==> src/rtl/layer_act_sequencer.sv <==
// rtl/layer_act_sequencer.sv - deserialise activations to a layer, capture node outputs, serialise them downstream
module layer_act_sequencer #(
  parameter int N_IN     = 10,
  parameter int N_OUT    = 16,
  parameter int DW       = 8,
  parameter int NODE_LAT = 3
) (
  input  logic                  clk,
  input  logic                  reset,
  input  logic [DW-1:0]         s_data,
  input  logic                  s_valid,
  output logic                  s_ready,
  output logic [N_IN*DW-1:0]    a_bus,
  input  logic [N_OUT*DW-1:0]   n_bus,
  output logic [DW-1:0]         m_data,
  output logic                  m_valid,
  input  logic                  m_ready,
  output logic                  busy,
  output logic                  frame_done
);

  localparam int IW = (N_IN > 1) ? $clog2(N_IN) : 1;
  localparam int OW = (N_OUT > 1) ? $clog2(N_OUT) : 1;
  // wait_cnt must be able to hold NODE_LAT itself
  localparam int WW = $clog2(NODE_LAT + 1);

  localparam logic [IW-1:0] IN_LAST   = IW'(N_IN - 1);
  localparam logic [OW-1:0] OUT_LAST  = OW'(N_OUT - 1);
  localparam logic [WW-1:0] WAIT_LAST = WW'(NODE_LAT);

  typedef enum logic [1:0] {
    S_LOAD = 2'd0,
    S_WAIT = 2'd1,
    S_SEND = 2'd2
  } state_t;

  state_t               state_q, state_d;
  logic [IW-1:0]        in_cnt_q, in_cnt_d;
  logic [WW-1:0]        wait_cnt_q, wait_cnt_d;
  logic [OW-1:0]        out_cnt_q, out_cnt_d;
  logic [OW-1:0]        out_nxt;
  logic [N_IN*DW-1:0]   a_bus_q, a_bus_d;
  logic [N_OUT*DW-1:0]  buf_q, buf_d;
  logic [DW-1:0]        m_data_q, m_data_d;
  logic                 m_valid_q, m_valid_d;
  logic                 s_ready_q, s_ready_d;
  logic                 busy_q, busy_d;
  logic                 frame_done_q, frame_done_d;

  assign out_nxt    = out_cnt_q + 1'b1;
  assign s_ready    = s_ready_q;
  assign a_bus      = a_bus_q;
  assign m_data     = m_data_q;
  assign m_valid    = m_valid_q;
  assign busy       = busy_q;
  assign frame_done = frame_done_q;

  // Next-state and registered-output computation for the LOAD/WAIT/SEND cycle
  always_comb begin
    state_d      = state_q;
    in_cnt_d     = in_cnt_q;
    wait_cnt_d   = wait_cnt_q;
    out_cnt_d    = out_cnt_q;
    a_bus_d      = a_bus_q;
    buf_d        = buf_q;
    m_data_d     = m_data_q;
    m_valid_d    = m_valid_q;
    s_ready_d    = s_ready_q;
    frame_done_d = 1'b0;

    case (state_q)
      S_LOAD: begin
        s_ready_d = 1'b1;
        if (s_valid && s_ready_q) begin
          a_bus_d[in_cnt_q*DW +: DW] = s_data;
          if (in_cnt_q == IN_LAST) begin
            in_cnt_d   = '0;
            s_ready_d  = 1'b0;
            wait_cnt_d = '0;
            state_d    = S_WAIT;
          end else begin
            in_cnt_d = in_cnt_q + 1'b1;
          end
        end
      end
      S_WAIT: begin
        // a_bus stays frozen; node pipeline output is valid once NODE_LAT edges have passed
        if (wait_cnt_q == WAIT_LAST) begin
          buf_d     = n_bus;
          out_cnt_d = '0;
          m_data_d  = n_bus[DW-1:0];
          m_valid_d = 1'b1;
          state_d   = S_SEND;
        end else begin
          wait_cnt_d = wait_cnt_q + 1'b1;
        end
      end
      S_SEND: begin
        if (m_valid_q && m_ready) begin
          if (out_cnt_q == OUT_LAST) begin
            out_cnt_d    = '0;
            m_valid_d    = 1'b0;
            frame_done_d = 1'b1;
            s_ready_d    = 1'b1;
            state_d      = S_LOAD;
          end else begin
            out_cnt_d = out_nxt;
            m_data_d  = buf_q[out_nxt*DW +: DW];
          end
        end
      end
      default: begin
        state_d = S_LOAD;
      end
    endcase

    busy_d = (state_d != S_LOAD);
  end

  // State and output registers; reset aborts any frame in flight
  always_ff @(posedge clk) begin
    if (reset) begin
      state_q      <= S_LOAD;
      in_cnt_q     <= '0;
      wait_cnt_q   <= '0;
      out_cnt_q    <= '0;
      a_bus_q      <= '0;
      buf_q        <= '0;
      m_data_q     <= '0;
      m_valid_q    <= 1'b0;
      s_ready_q    <= 1'b1;
      busy_q       <= 1'b0;
      frame_done_q <= 1'b0;
    end else begin
      state_q      <= state_d;
      in_cnt_q     <= in_cnt_d;
      wait_cnt_q   <= wait_cnt_d;
      out_cnt_q    <= out_cnt_d;
      a_bus_q      <= a_bus_d;
      buf_q        <= buf_d;
      m_data_q     <= m_data_d;
      m_valid_q    <= m_valid_d;
      s_ready_q    <= s_ready_d;
      busy_q       <= busy_d;
      frame_done_q <= frame_done_d;
    end
  end

endmodule

==> config.mk <==
export PLATFORM = ihp-sg13g2
export DESIGN_NAME = layer_act_sequencer
export DESIGN_NICKNAME = d
export VERILOG_FILES = /design/src/rtl/layer_act_sequencer.sv
export SDC_FILE = /design/constraint.sdc
export NUM_CORES = 1
export LEC_CHECK = 0
export CAP_MARGIN = 10
export CELL_PAD_IN_SITES_DETAIL_PLACEMENT = 1
export CELL_PAD_IN_SITES_GLOBAL_PLACEMENT = 1
export CORE_MARGIN = 20
export CORE_UTILIZATION = 46
export CTS_BUF_LIST = sg13g2_buf_8
export DETAILED_ROUTE_END_ITERATION = 16
export DONT_BUFFER_PORTS = 1
export PLACE_DENSITY = 0.77
export SLEW_MARGIN = 40
export SYNTH_ARGS = -nofsm -noshare
export SYNTH_HDL_FRONTEND = slang
export SYNTH_SLANG_ARGS = --single-unit
==> constraint.sdc <==
create_clock -name clk -period 1.02 [get_ports clk]
set_input_delay 0.102 -clock clk [delete_from_list [all_inputs] [get_ports clk]]
set_output_delay 0.102 -clock clk [all_outputs]
set_load 0.01 [all_outputs]
==> flow_metrics.env, run 1 <==
export IMPL_fillers=2537
export IMPL_port_buffers=0
export IMPL_power_frac_comb=0.047
export IMPL_endpoint_kind="register"
export IMPL_worst_ep_required_time_ns=1.17
export IMPL_setup_viol=190
export IMPL_timing_final_hold_violations=159
export IMPL_die_area_um2=62900
export IMPL_drt_iter0_drc=711
export IMPL_ys_types=36
export IMPL_hp_class="primary input to register"
export IMPL_synth_avg_cell_area_um2=17.7
export IMPL_tightest_slew_ns=0.260
export IMPL_p_seq_frac=0.665
export IMPL_worst_slack_ns=-0.254
export IMPL_route_detailed_drc=0
export IMPL_initial_core_util=0.468
export IMPL_hold_ws_ns=-0.0922
export IMPL_routabilityCongestion=0.542
export IMPL_pin_count=232
export IMPL_synth_top_area_cell="dfrbpq_1"
export IMPL_period_needed_ns=1.27
export IMPL_synth_comb_area_leader="simple AND/OR/NAND/NOR gates"
export IMPL_grt_pass1_vias=10300
export IMPL_clock_path_buffers=3
export IMPL_rsz0062_at_grt="true"
export IMPL_synth_ff_type="dfrbpq_1"
export IMPL_p_int_mw=15.8
export IMPL_finalCritPeriodShare=1.25
export IMPL_cts_sinks=232
export IMPL_drv_cap=0
export IMPL_synth_area_mux_share=0.0779
export IMPL_drive_gt1_frac=0.263
export IMPL_synthMostInstantiatedCell="nand2_1"
export IMPL_worst_setup_path_type="register to register"
export IMPL_design_core_area_um2=43700
export IMPL_cts_tree="done"
export IMPL_ys_ff_latch=232
export IMPL_syn_inst=1153
export IMPL_track_usage=0.116
export IMPL_relSlewSlack=0.896
export IMPL_n_tap_cell=0
export IMPL_die_y_um=251
export IMPL_p_switching_mw=2.86
export IMPL_place_ws_ns=-0.207
export IMPL_viasPerCell=6.13
export IMPL_power_mw=18.6
export IMPL_synth_simple_area_share=0.207
export IMPL_syn_area_um2=20400
export IMPL_overflow=0
export IMPL_slew_viol_final=0
export IMPL_post_drt_wl_per_cell_um=36.8
export IMPL_synth_warnings=1
export IMPL_htreeDepth=3
export IMPL_cp_arrival_ns=1.42
export IMPL_grt_max_degree=181
export IMPL_drv_fanout=0
export IMPL_worst_path_max_fanout=6
export IMPL_grt_first_pass_wirelength_mm=82.1
export IMPL_first_pass_iters=5
export IMPL_synth_xor_area_share=0.00355
export IMPL_p_leak_nw=978
export IMPL_status="complete, but fails checks"
export IMPL_seq_area_frac_synth=0.556
export IMPL_synth_top_cell_area_share=0.556
export IMPL_syn2layout_area_growth_pct=42.2
export IMPL_switching_share=0.154
export IMPL_ant_nets=0
export IMPL_vias=10300
export IMPL_clkPwrFrac=0.288
export IMPL_critPathLaunchType="register"
export IMPL_cts_inserted_buffers=38
export IMPL_utilization=0.665
export IMPL_hpwlAfterDp_mm=37.5
export IMPL_synth_compound_area_share=0.105
export IMPL_vdd_drop_max_mv=24.8
export IMPL_clk_latency_ns=0.28
export IMPL_final_nets=1815
export IMPL_clk_pin_slew_worst_paths_ns=0.04
export IMPL_fmax_mhz=785
export IMPL_die_x_um=251
export IMPL_synthTopCellsByCount="371 x nand2_1, 232 x dfrbpq_1, 208 x a21oi_1, 42 x buf_1, 34 x buf_2"
export IMPL_core_rowCount=55
export IMPL_wl_mm=61.8
export IMPL_power_density_nw_per_um2=641
export IMPL_finClkSkew_ns=0.0121
export IMPL_grt_antenna_before_repair=3
export IMPL_cts_root_buf="buf_8"
export IMPL_violations="negative hold slack, negative setup slack"
export IMPL_synth_area_top_cells="dfrbpq_1 56%, nand2_1 13%, a21oi_1 9.2%"
[power groups by stage]
stage	sequential, mW	clock (mW)	combinational [mW]
floorplan	12.5	0	0.326
global placement	12.5	0	0.329
detailed placement	12.5	0	0.336
CTS	12.4	5.37	0.746
global route	12.4	5.73	0.936
finish	12.4	5.37	0.878
[per-layer routing]
metal | wire length [µm] | global-route usage | share of wire
Metal2 | 35000 | 0.316 | 0.57
Metal3 | 23500 | 0.159 | 0.38
Metal4 | 3320 | 0.00691 | 0.054
Metal5 | 52 | 0 | 0.00084
[worst paths after layout]
check / from / to / slack [ns] / cells past startpoint
worst min register to register: buf_q[63] / buf_q[63] / 0.30 / 2
worst max-delay path: out_cnt_q[1] / m_data[6] / -0.25 / 7
worst max register to register: out_cnt_q[1] / m_data[6] / -0.25 / 7
worst min-delay path: reset / buf_q[18] / -0.09 / 1
[per-stage QoR]
stage | hold slack, ns | area (µm²) | setup TNS, ns | cells
after floorplan | 0.208 | 22200 | -0.783 | 1384
after global placement | 0.211 | 23100 | -12.94 | 1451
after detailed placement | 0.216 | 23100 | -19.36 | 1451
after CTS | -0.0208 | 27600 | -3.63 | 1646
after global routing | -0.0324 | 29100 | -25.52 | 1679
final | -0.0922 | 29100 | -7.77 | 1679
[kinds of logic after synthesis]
group                  after synthesis
AND/OR/NAND/NOR                    525
flip-flops                         232
AO/OA/AOI/OAI                      231
buffers and inverters              102
multiplexers                        57
XOR/XNOR                             5
other                                1
[final cells by class]
class	count	area [µm²]	share of cell area
inverter	4	23.6	0.000811
timing repair buffer	349	6020	0.207
tie	232	1680	0.0579
antenna	3	16.3	0.000562
sequential	232	11400	0.391
clock buffer	41	967	0.0333
multi-input combinational	818	8990	0.309
[placed cells by master (no fill, tap or decap), types with 17 or more instances in the layout]
cell type,count
tiehi,232
dfrbpq_1,226
nand2_1,207
nand2_2,168
a21oi_1,164
dlygate4sd3_1,139
buf_8,98
buf_1,69
a21oi_2,52
buf_2,33
mux2_1,29
mux4_1,28
buf_16,28
nand3_1,26
nand2b_1,23
buf_4,23
and2_1,17
[what timing repair did]
item                                    CTS  global route
hold buffers                            137             2
setup buffers                            18            26
resized for setup                       178           191
pin swaps                                60            71
hold endpoints to repair                164             4
endpoints found under the setup margin  225           231
[worst max-delay path: stages (launching register included)]
cell and delay, ns:
dfrbpq_2 0.25, buf_8 0.11, buf_16 0.07, mux2_1 0.18
a21oi_2 0.09, nand4_1 0.25, nand2b_1 0.10, a221oi_1 0.10
[state kept, by name, indices dropped and copies added, names as in the netlist]
register and cells:
wait_cnt_q 2, s_ready 1, m_data 8, state_q 2, frame_done 1, buf_q 128
busy 1, in_cnt_q 4, out_cnt_q 4, m_valid 1, a_bus 80
Power figures use the tool's default switching activity.
==> inputs of run 2 (changes only) <==
--- a/config.mk
+++ b/config.mk
@@ -13,7 +13,7 @@
 export CTS_BUF_LIST = sg13g2_buf_8
 export DETAILED_ROUTE_END_ITERATION = 16
 export DONT_BUFFER_PORTS = 1
-export PLACE_DENSITY = 0.77
+export PLACE_DENSITY = 0.84
 export SLEW_MARGIN = 40
 export SYNTH_ARGS = -nofsm -noshare
 export SYNTH_HDL_FRONTEND = slang
==> constraint.sdc (replaced) <==
create_clock -name clk -period 1.1 [get_ports clk]
set_input_delay 0.11 -clock clk [delete_from_list [all_inputs] [get_ports clk]]
set_output_delay 0.11 -clock clk [all_outputs]
set_load 0.01 [all_outputs]
==> flow_metrics.env, run 2 (synthesized netlist as in run 1, its figures left out) <==
export IMPL_power_frac_comb=0.046
export IMPL_layout_commonest_cell="tiehi"
export IMPL_hp_class="primary input to register"
export IMPL_fillers=2528
export IMPL_track_usage=0.117
export IMPL_worst_slack_ns=-0.156
export IMPL_initial_core_util=0.468
export IMPL_power_mw=17.3
export IMPL_core_rowCount=55
export IMPL_relSlewSlack=0.901
export IMPL_critPathLaunchType="register"
export IMPL_regMostFlops="buf_q"
export IMPL_p_leak_nw=975
export IMPL_worst_setup_path_type="register to register"
export IMPL_syn2layout_area_growth_pct=42.0
export IMPL_tns_ns=-5.46
export IMPL_port_buffers=0
export IMPL_die_y_um=251
export IMPL_grt_antenna_before_repair=0
export IMPL_drive_gt1_frac=0.318
export IMPL_final_nets=1792
export IMPL_worst_ep_required_time_ns=1.26
export IMPL_switching_share=0.157
export IMPL_placed_cell_area_um2=23000
export IMPL_timing_final_hold_violations=171
export IMPL_ant_nets=0
export IMPL_final_cell_mix="232 x tiehi, 225 x dfrbpq_1, 198 x nand2_1"
export IMPL_grt_max_degree=211
export IMPL_clkPwrFrac=0.291
export IMPL_status="complete, but fails checks"
export IMPL_design_core_area_um2=43700
export IMPL_n_tap_cell=0
export IMPL_drt_iter0_drc=964
export IMPL_htreeDepth=3
export IMPL_grt_first_pass_wirelength_mm=82.6
export IMPL_grt_pass1_vias=10300
export IMPL_cts_inserted_buffers=38
export IMPL_period_needed_ns=1.26
export IMPL_slew_viol_final=0
export IMPL_diodes=0
export IMPL_clk_pin_slew_worst_paths_ns=0.04
export IMPL_first_pass_iters=5
export IMPL_violations="negative hold slack, negative setup slack"
export IMPL_largest_register_ffs=128
export IMPL_hold_ws_ns=-0.0999
export IMPL_vias=10800
export IMPL_p_int_mw=14.6
export IMPL_endpoint_kind="register"
export IMPL_hpwlAfterDp_mm=37.7
export IMPL_clk_latency_ns=0.29
export IMPL_post_drt_wl_per_cell_um=40.8
export IMPL_fmax_mhz=796
export IMPL_finalCritPeriodShare=1.14
export IMPL_vdd_drop_max_mv=10.0
export IMPL_route_detailed_drc=0
export IMPL_pin_count=232
export IMPL_cts_sinks=232
export IMPL_drv_fanout=0
export IMPL_tightest_slew_ns=0.248
export IMPL_routabilityCongestion=0.551
export IMPL_final_area_um2=29000
export IMPL_p_switching_mw=2.72
export IMPL_viasPerCell=6.51
export IMPL_setup_viol=110
export IMPL_overflow=0
export IMPL_power_density_nw_per_um2=596
export IMPL_finClkSkew_ns=0.0166
export IMPL_die_area_um2=62900
export IMPL_rsz0062_at_grt="true"
export IMPL_p_seq_frac=0.663
export IMPL_worst_path_max_fanout=7
export IMPL_cts_tree="done"
export IMPL_die_x_um=251
export IMPL_cp_arrival_ns=1.41
export IMPL_wl_mm=67.4
export IMPL_drv_cap=0
export IMPL_clock_path_buffers=3
export IMPL_cts_root_buf="buf_8"
export IMPL_utilization=0.665
## run 2: changes by cell type in the layout (fill, tap and decap cells not counted), moves of 9 or more
| cell | delta |
|---|---|
| nand2_2 | +9 |
| a21oi_2 | +82 |
| a21oi_1 | -82 |
| nand2_1 | -9 |
| buf_1 | -14 |
## run 2: path summary, 6_finish.rpt
kind,slack (ns),startpoint,cells after the start,to
setup / recovery,-0.16,out_cnt_q[0],7,m_data[1]
hold reg to reg,0.31,wait_cnt_q[1],2,wait_cnt_q[1]
setup reg to reg,-0.16,out_cnt_q[0],7,m_data[1]
hold / removal,-0.1,reset,1,buf_q[8]
## run 2: critical path: stages (launching register included)
cell and delay [ns]:
dfrbpq_2 0.22, buf_8 0.10, nand3_1 0.13, xor2_1 0.14, buf_1 0.11, nor2_2 0.18, nand3b_1 0.15, nand3_1 0.08
## run 2: stage by stage
stage               hold slack (ns)  cells  worst slack, ns
CTS                         -0.0545   1622          -0.0406
global placement              0.219   1436           -0.132
detailed placement            0.223   1436           -0.133
global route               -0.00896   1653           -0.238
finish                      -0.0999   1653           -0.156
floorplan                     0.216   1384           0.0100
## run 2: power by group through the flow
stage / registers (mW) / logic, mW / clock network [mW]
3_5_place_dp: 11.6 / 0.295 / 0
6_report: 11.5 / 0.791 / 5.04
2_1_floorplan: 11.6 / 0.299 / 0
3_3_place_gp: 11.6 / 0.290 / 0
5_1_grt: 11.5 / 0.839 / 5.33
4_1_cts: 11.5 / 0.630 / 4.90
## run 2: area by class of cell
cell class	instances	area, µm²	area share
Clock buffer	41	967	0.0333
Inverter	4	23.6	0.000812
Multi-Input combinational cell	818	9470	0.326
Sequential cell	232	11400	0.392
Tie cell	232	1680	0.0580
Timing Repair Buffer	326	5530	0.190
## run 2: layer usage
layer	routed length, µm	GRT usage
Metal5	10	0
Metal4	4320	0.00851
Metal3	25600	0.165
Metal2	37400	0.313
## run 2: repair_timing
| item | in CTS | in global routing |
|---|---|---|
| hold buffers | 136 | 1 |
| pin swaps | 34 | 86 |
| setup endpoints to repair | 164 | 213 |
| setup buffers | 9 | 32 |
| resized for setup | 66 | 382 |
| endpoints found under the hold margin | 163 | 1 |
==> inputs of run 3 (changes only) <==
--- a/config.mk
+++ b/config.mk
@@ -5,6 +5,7 @@
 export SDC_FILE = /design/constraint.sdc
 export NUM_CORES = 1
 export LEC_CHECK = 0
+export ABC_CLOCK_PERIOD_IN_PS = 1090
 export CAP_MARGIN = 10
 export CELL_PAD_IN_SITES_DETAIL_PLACEMENT = 1
 export CELL_PAD_IN_SITES_GLOBAL_PLACEMENT = 1
==> constraint.sdc (replaced) <==
create_clock -name clk -period 1.09 [get_ports clk]
set_input_delay 0.109 -clock clk [delete_from_list [all_inputs] [get_ports clk]]
set_output_delay 0.109 -clock clk [all_outputs]
set_load 0.01 [all_outputs]
==> flow_metrics.env, run 3 (synthesized netlist as in run 1, its figures left out) <==
export IMPL_status="complete, but fails checks"
export IMPL_violations="negative hold slack, negative setup slack"
export IMPL_initial_core_util=0.468
export IMPL_grt_pass1_vias=10500
export IMPL_critPathLaunchType="register"
export IMPL_power_density_nw_per_um2=580
export IMPL_timing_final_hold_violations=99
export IMPL_finalCritPeriodShare=1.29
export IMPL_hold_ws_ns=-0.110
export IMPL_placed_cell_area_um2=22900
export IMPL_routabilityCongestion=0.555
export IMPL_clk_pin_slew_worst_paths_ns=0.04
export IMPL_finClkSkew_ns=0.0197
export IMPL_core_rowCount=55
export IMPL_cp_num_buf_inv=2
export IMPL_cts_inserted_buffers=38
export IMPL_syn2layout_area_growth_pct=49.6
export IMPL_fmax_mhz=712
export IMPL_cts_sinks=232
export IMPL_reg2reg_slack_ns=-0.31
export IMPL_viasPerCell=6.89
export IMPL_design_core_area_um2=43700
export IMPL_relSlewSlack=0.899
export IMPL_wl_mm=77.8
export IMPL_die_area_um2=62900
export IMPL_worst_setup_path_type="register to register"
export IMPL_ant_nets=0
export IMPL_worst_ep_required_time_ns=1.23
export IMPL_htreeDepth=3
export IMPL_period_needed_ns=1.40
export IMPL_hpwlAfterDp_mm=37.0
export IMPL_route_detailed_drc=0
export IMPL_worst_slack_ns=-0.314
export IMPL_p_leak_nw=910
export IMPL_cts_root_buf="buf_8"
export IMPL_first_pass_iters=5
export IMPL_drive_gt1_frac=0.372
export IMPL_endpoint_kind="register"
export IMPL_vias=11600
export IMPL_final_nets=1809
export IMPL_worst_path_max_fanout=4
export IMPL_slowest_delay_ns=0.24
export IMPL_die_x_um=251
export IMPL_n_tap_cell=0
export IMPL_drv_cap=0
export IMPL_drt_iter0_drc=1161
export IMPL_final_area_um2=30600
export IMPL_tightest_slew_ns=0.253
export IMPL_clk_latency_ns=0.29
export IMPL_slew_viol_final=0
export IMPL_cp_arrival_ns=1.55
export IMPL_hp_class="primary input to register"
export IMPL_place_ws_ns=-0.203
export IMPL_pin_count=232
export IMPL_final_cell_mix="232 x tiehi, 230 x nand2_2, 225 x dfrbpq_1"
export IMPL_path_delay_family="simple AND/OR/NAND/NOR gates"
export IMPL_crit_chain="buf_2 -> nand2_2 -> xor2_1 -> buf_2 -> nor3_1 -> or4_1 -> nand3_1"
export IMPL_grt_first_pass_wirelength_mm=84.0
export IMPL_cts_tree="done"
export IMPL_port_buffers=0
export IMPL_setup_viol=141
export IMPL_track_usage=0.118
export IMPL_utilization=0.700
export IMPL_post_drt_wl_per_cell_um=46.2
export IMPL_largest_register_ffs=128
export IMPL_cp_slowest_cell="nor3_1"
export IMPL_overflow=0
export IMPL_rsz0062_at_grt="true"
export IMPL_drv_fanout=0
export IMPL_die_y_um=251
export IMPL_regMostFlops="buf_q"
export IMPL_clock_path_buffers=3
export IMPL_grt_antenna_before_repair=3
export IMPL_grt_max_degree=211
export IMPL_vdd_drop_max_mv=8.02
export IMPL_layout_commonest_cell="tiehi"
export IMPL_path_common_cell="buf_2"
run 3: cell count changes in the layout (fill, tap and decap cells not counted), moves of 5 or more:
cell	before	now
a21oi_1	82	61
a21oi_2	134	155
antennanp	0	15
buf_1	55	50
buf_16	23	51
buf_4	21	15
nand2_1	198	145
nand2_2	177	230
run 3: worst paths after layout:
path / start / end / cells after the start
setup / recovery: out_cnt_q[0] / m_data[3] / 7
hold / removal: reset / buf_q[15] / 1
setup reg to reg: out_cnt_q[0] / m_data[3] / 7
hold reg to reg: buf_q[18] / buf_q[18] / 2
run 3: layout make-up:
class                      count  area [µm²]
antenna                       15        81.6
clock buffer                  41         967
fill                        2431       13100
inverter                       4        23.6
multi-input combinational    818        9770
sequential                   232       11400
tie                          232        1680
timing repair buffer         343        6690
run 3: power by group:
group	switching (mW)	internal, mW	total, mW
registers	0.0363	11.5	11.6
clock network	2.55	2.78	5.33
logic	0.431	0.405	0.836
run 3: metrics by stage:
stage / TNS, ns / total power, mW / instances
2_1_floorplan: 0 / 12.0 / 1384
3_3_place_gp: -1.30 / 12.0 / 1438
3_5_place_dp: -4.56 / 12.0 / 1438
4_1_cts: -0.289 / 17.2 / 1627
5_1_grt: -21.34 / 18.1 / 1685
6_report: -7.88 / 17.8 / 1685
run 3: timing repair:
action / CTS / global route
setup buffers: 15 / 41
endpoints found under the hold margin: 163 / 3
setup endpoints to repair: 160 / 223
resized for setup: 65 / 536
pin swaps: 21 / 136
hold buffers: 135 / 2
run 3: per-layer routing:
metal / global-route usage / vias up / routed length [µm]
Metal5: 0 / - / 37
Metal4: 0.0108 / 6 / 7930
Metal3: 0.169 / 774 / 29200
Metal2: 0.310 / 5895 / 40600
Metal1: - / 4942 / -
run 3: worst reg2reg max path, stage by stage, from the launching register on:
cell and delay [ns]:
dfrbpq_2 0.22, buf_2 0.13, nand2_2 0.09, xor2_1 0.15
buf_2 0.15, nor3_1 0.24, or4_1 0.18, nand3_1 0.10
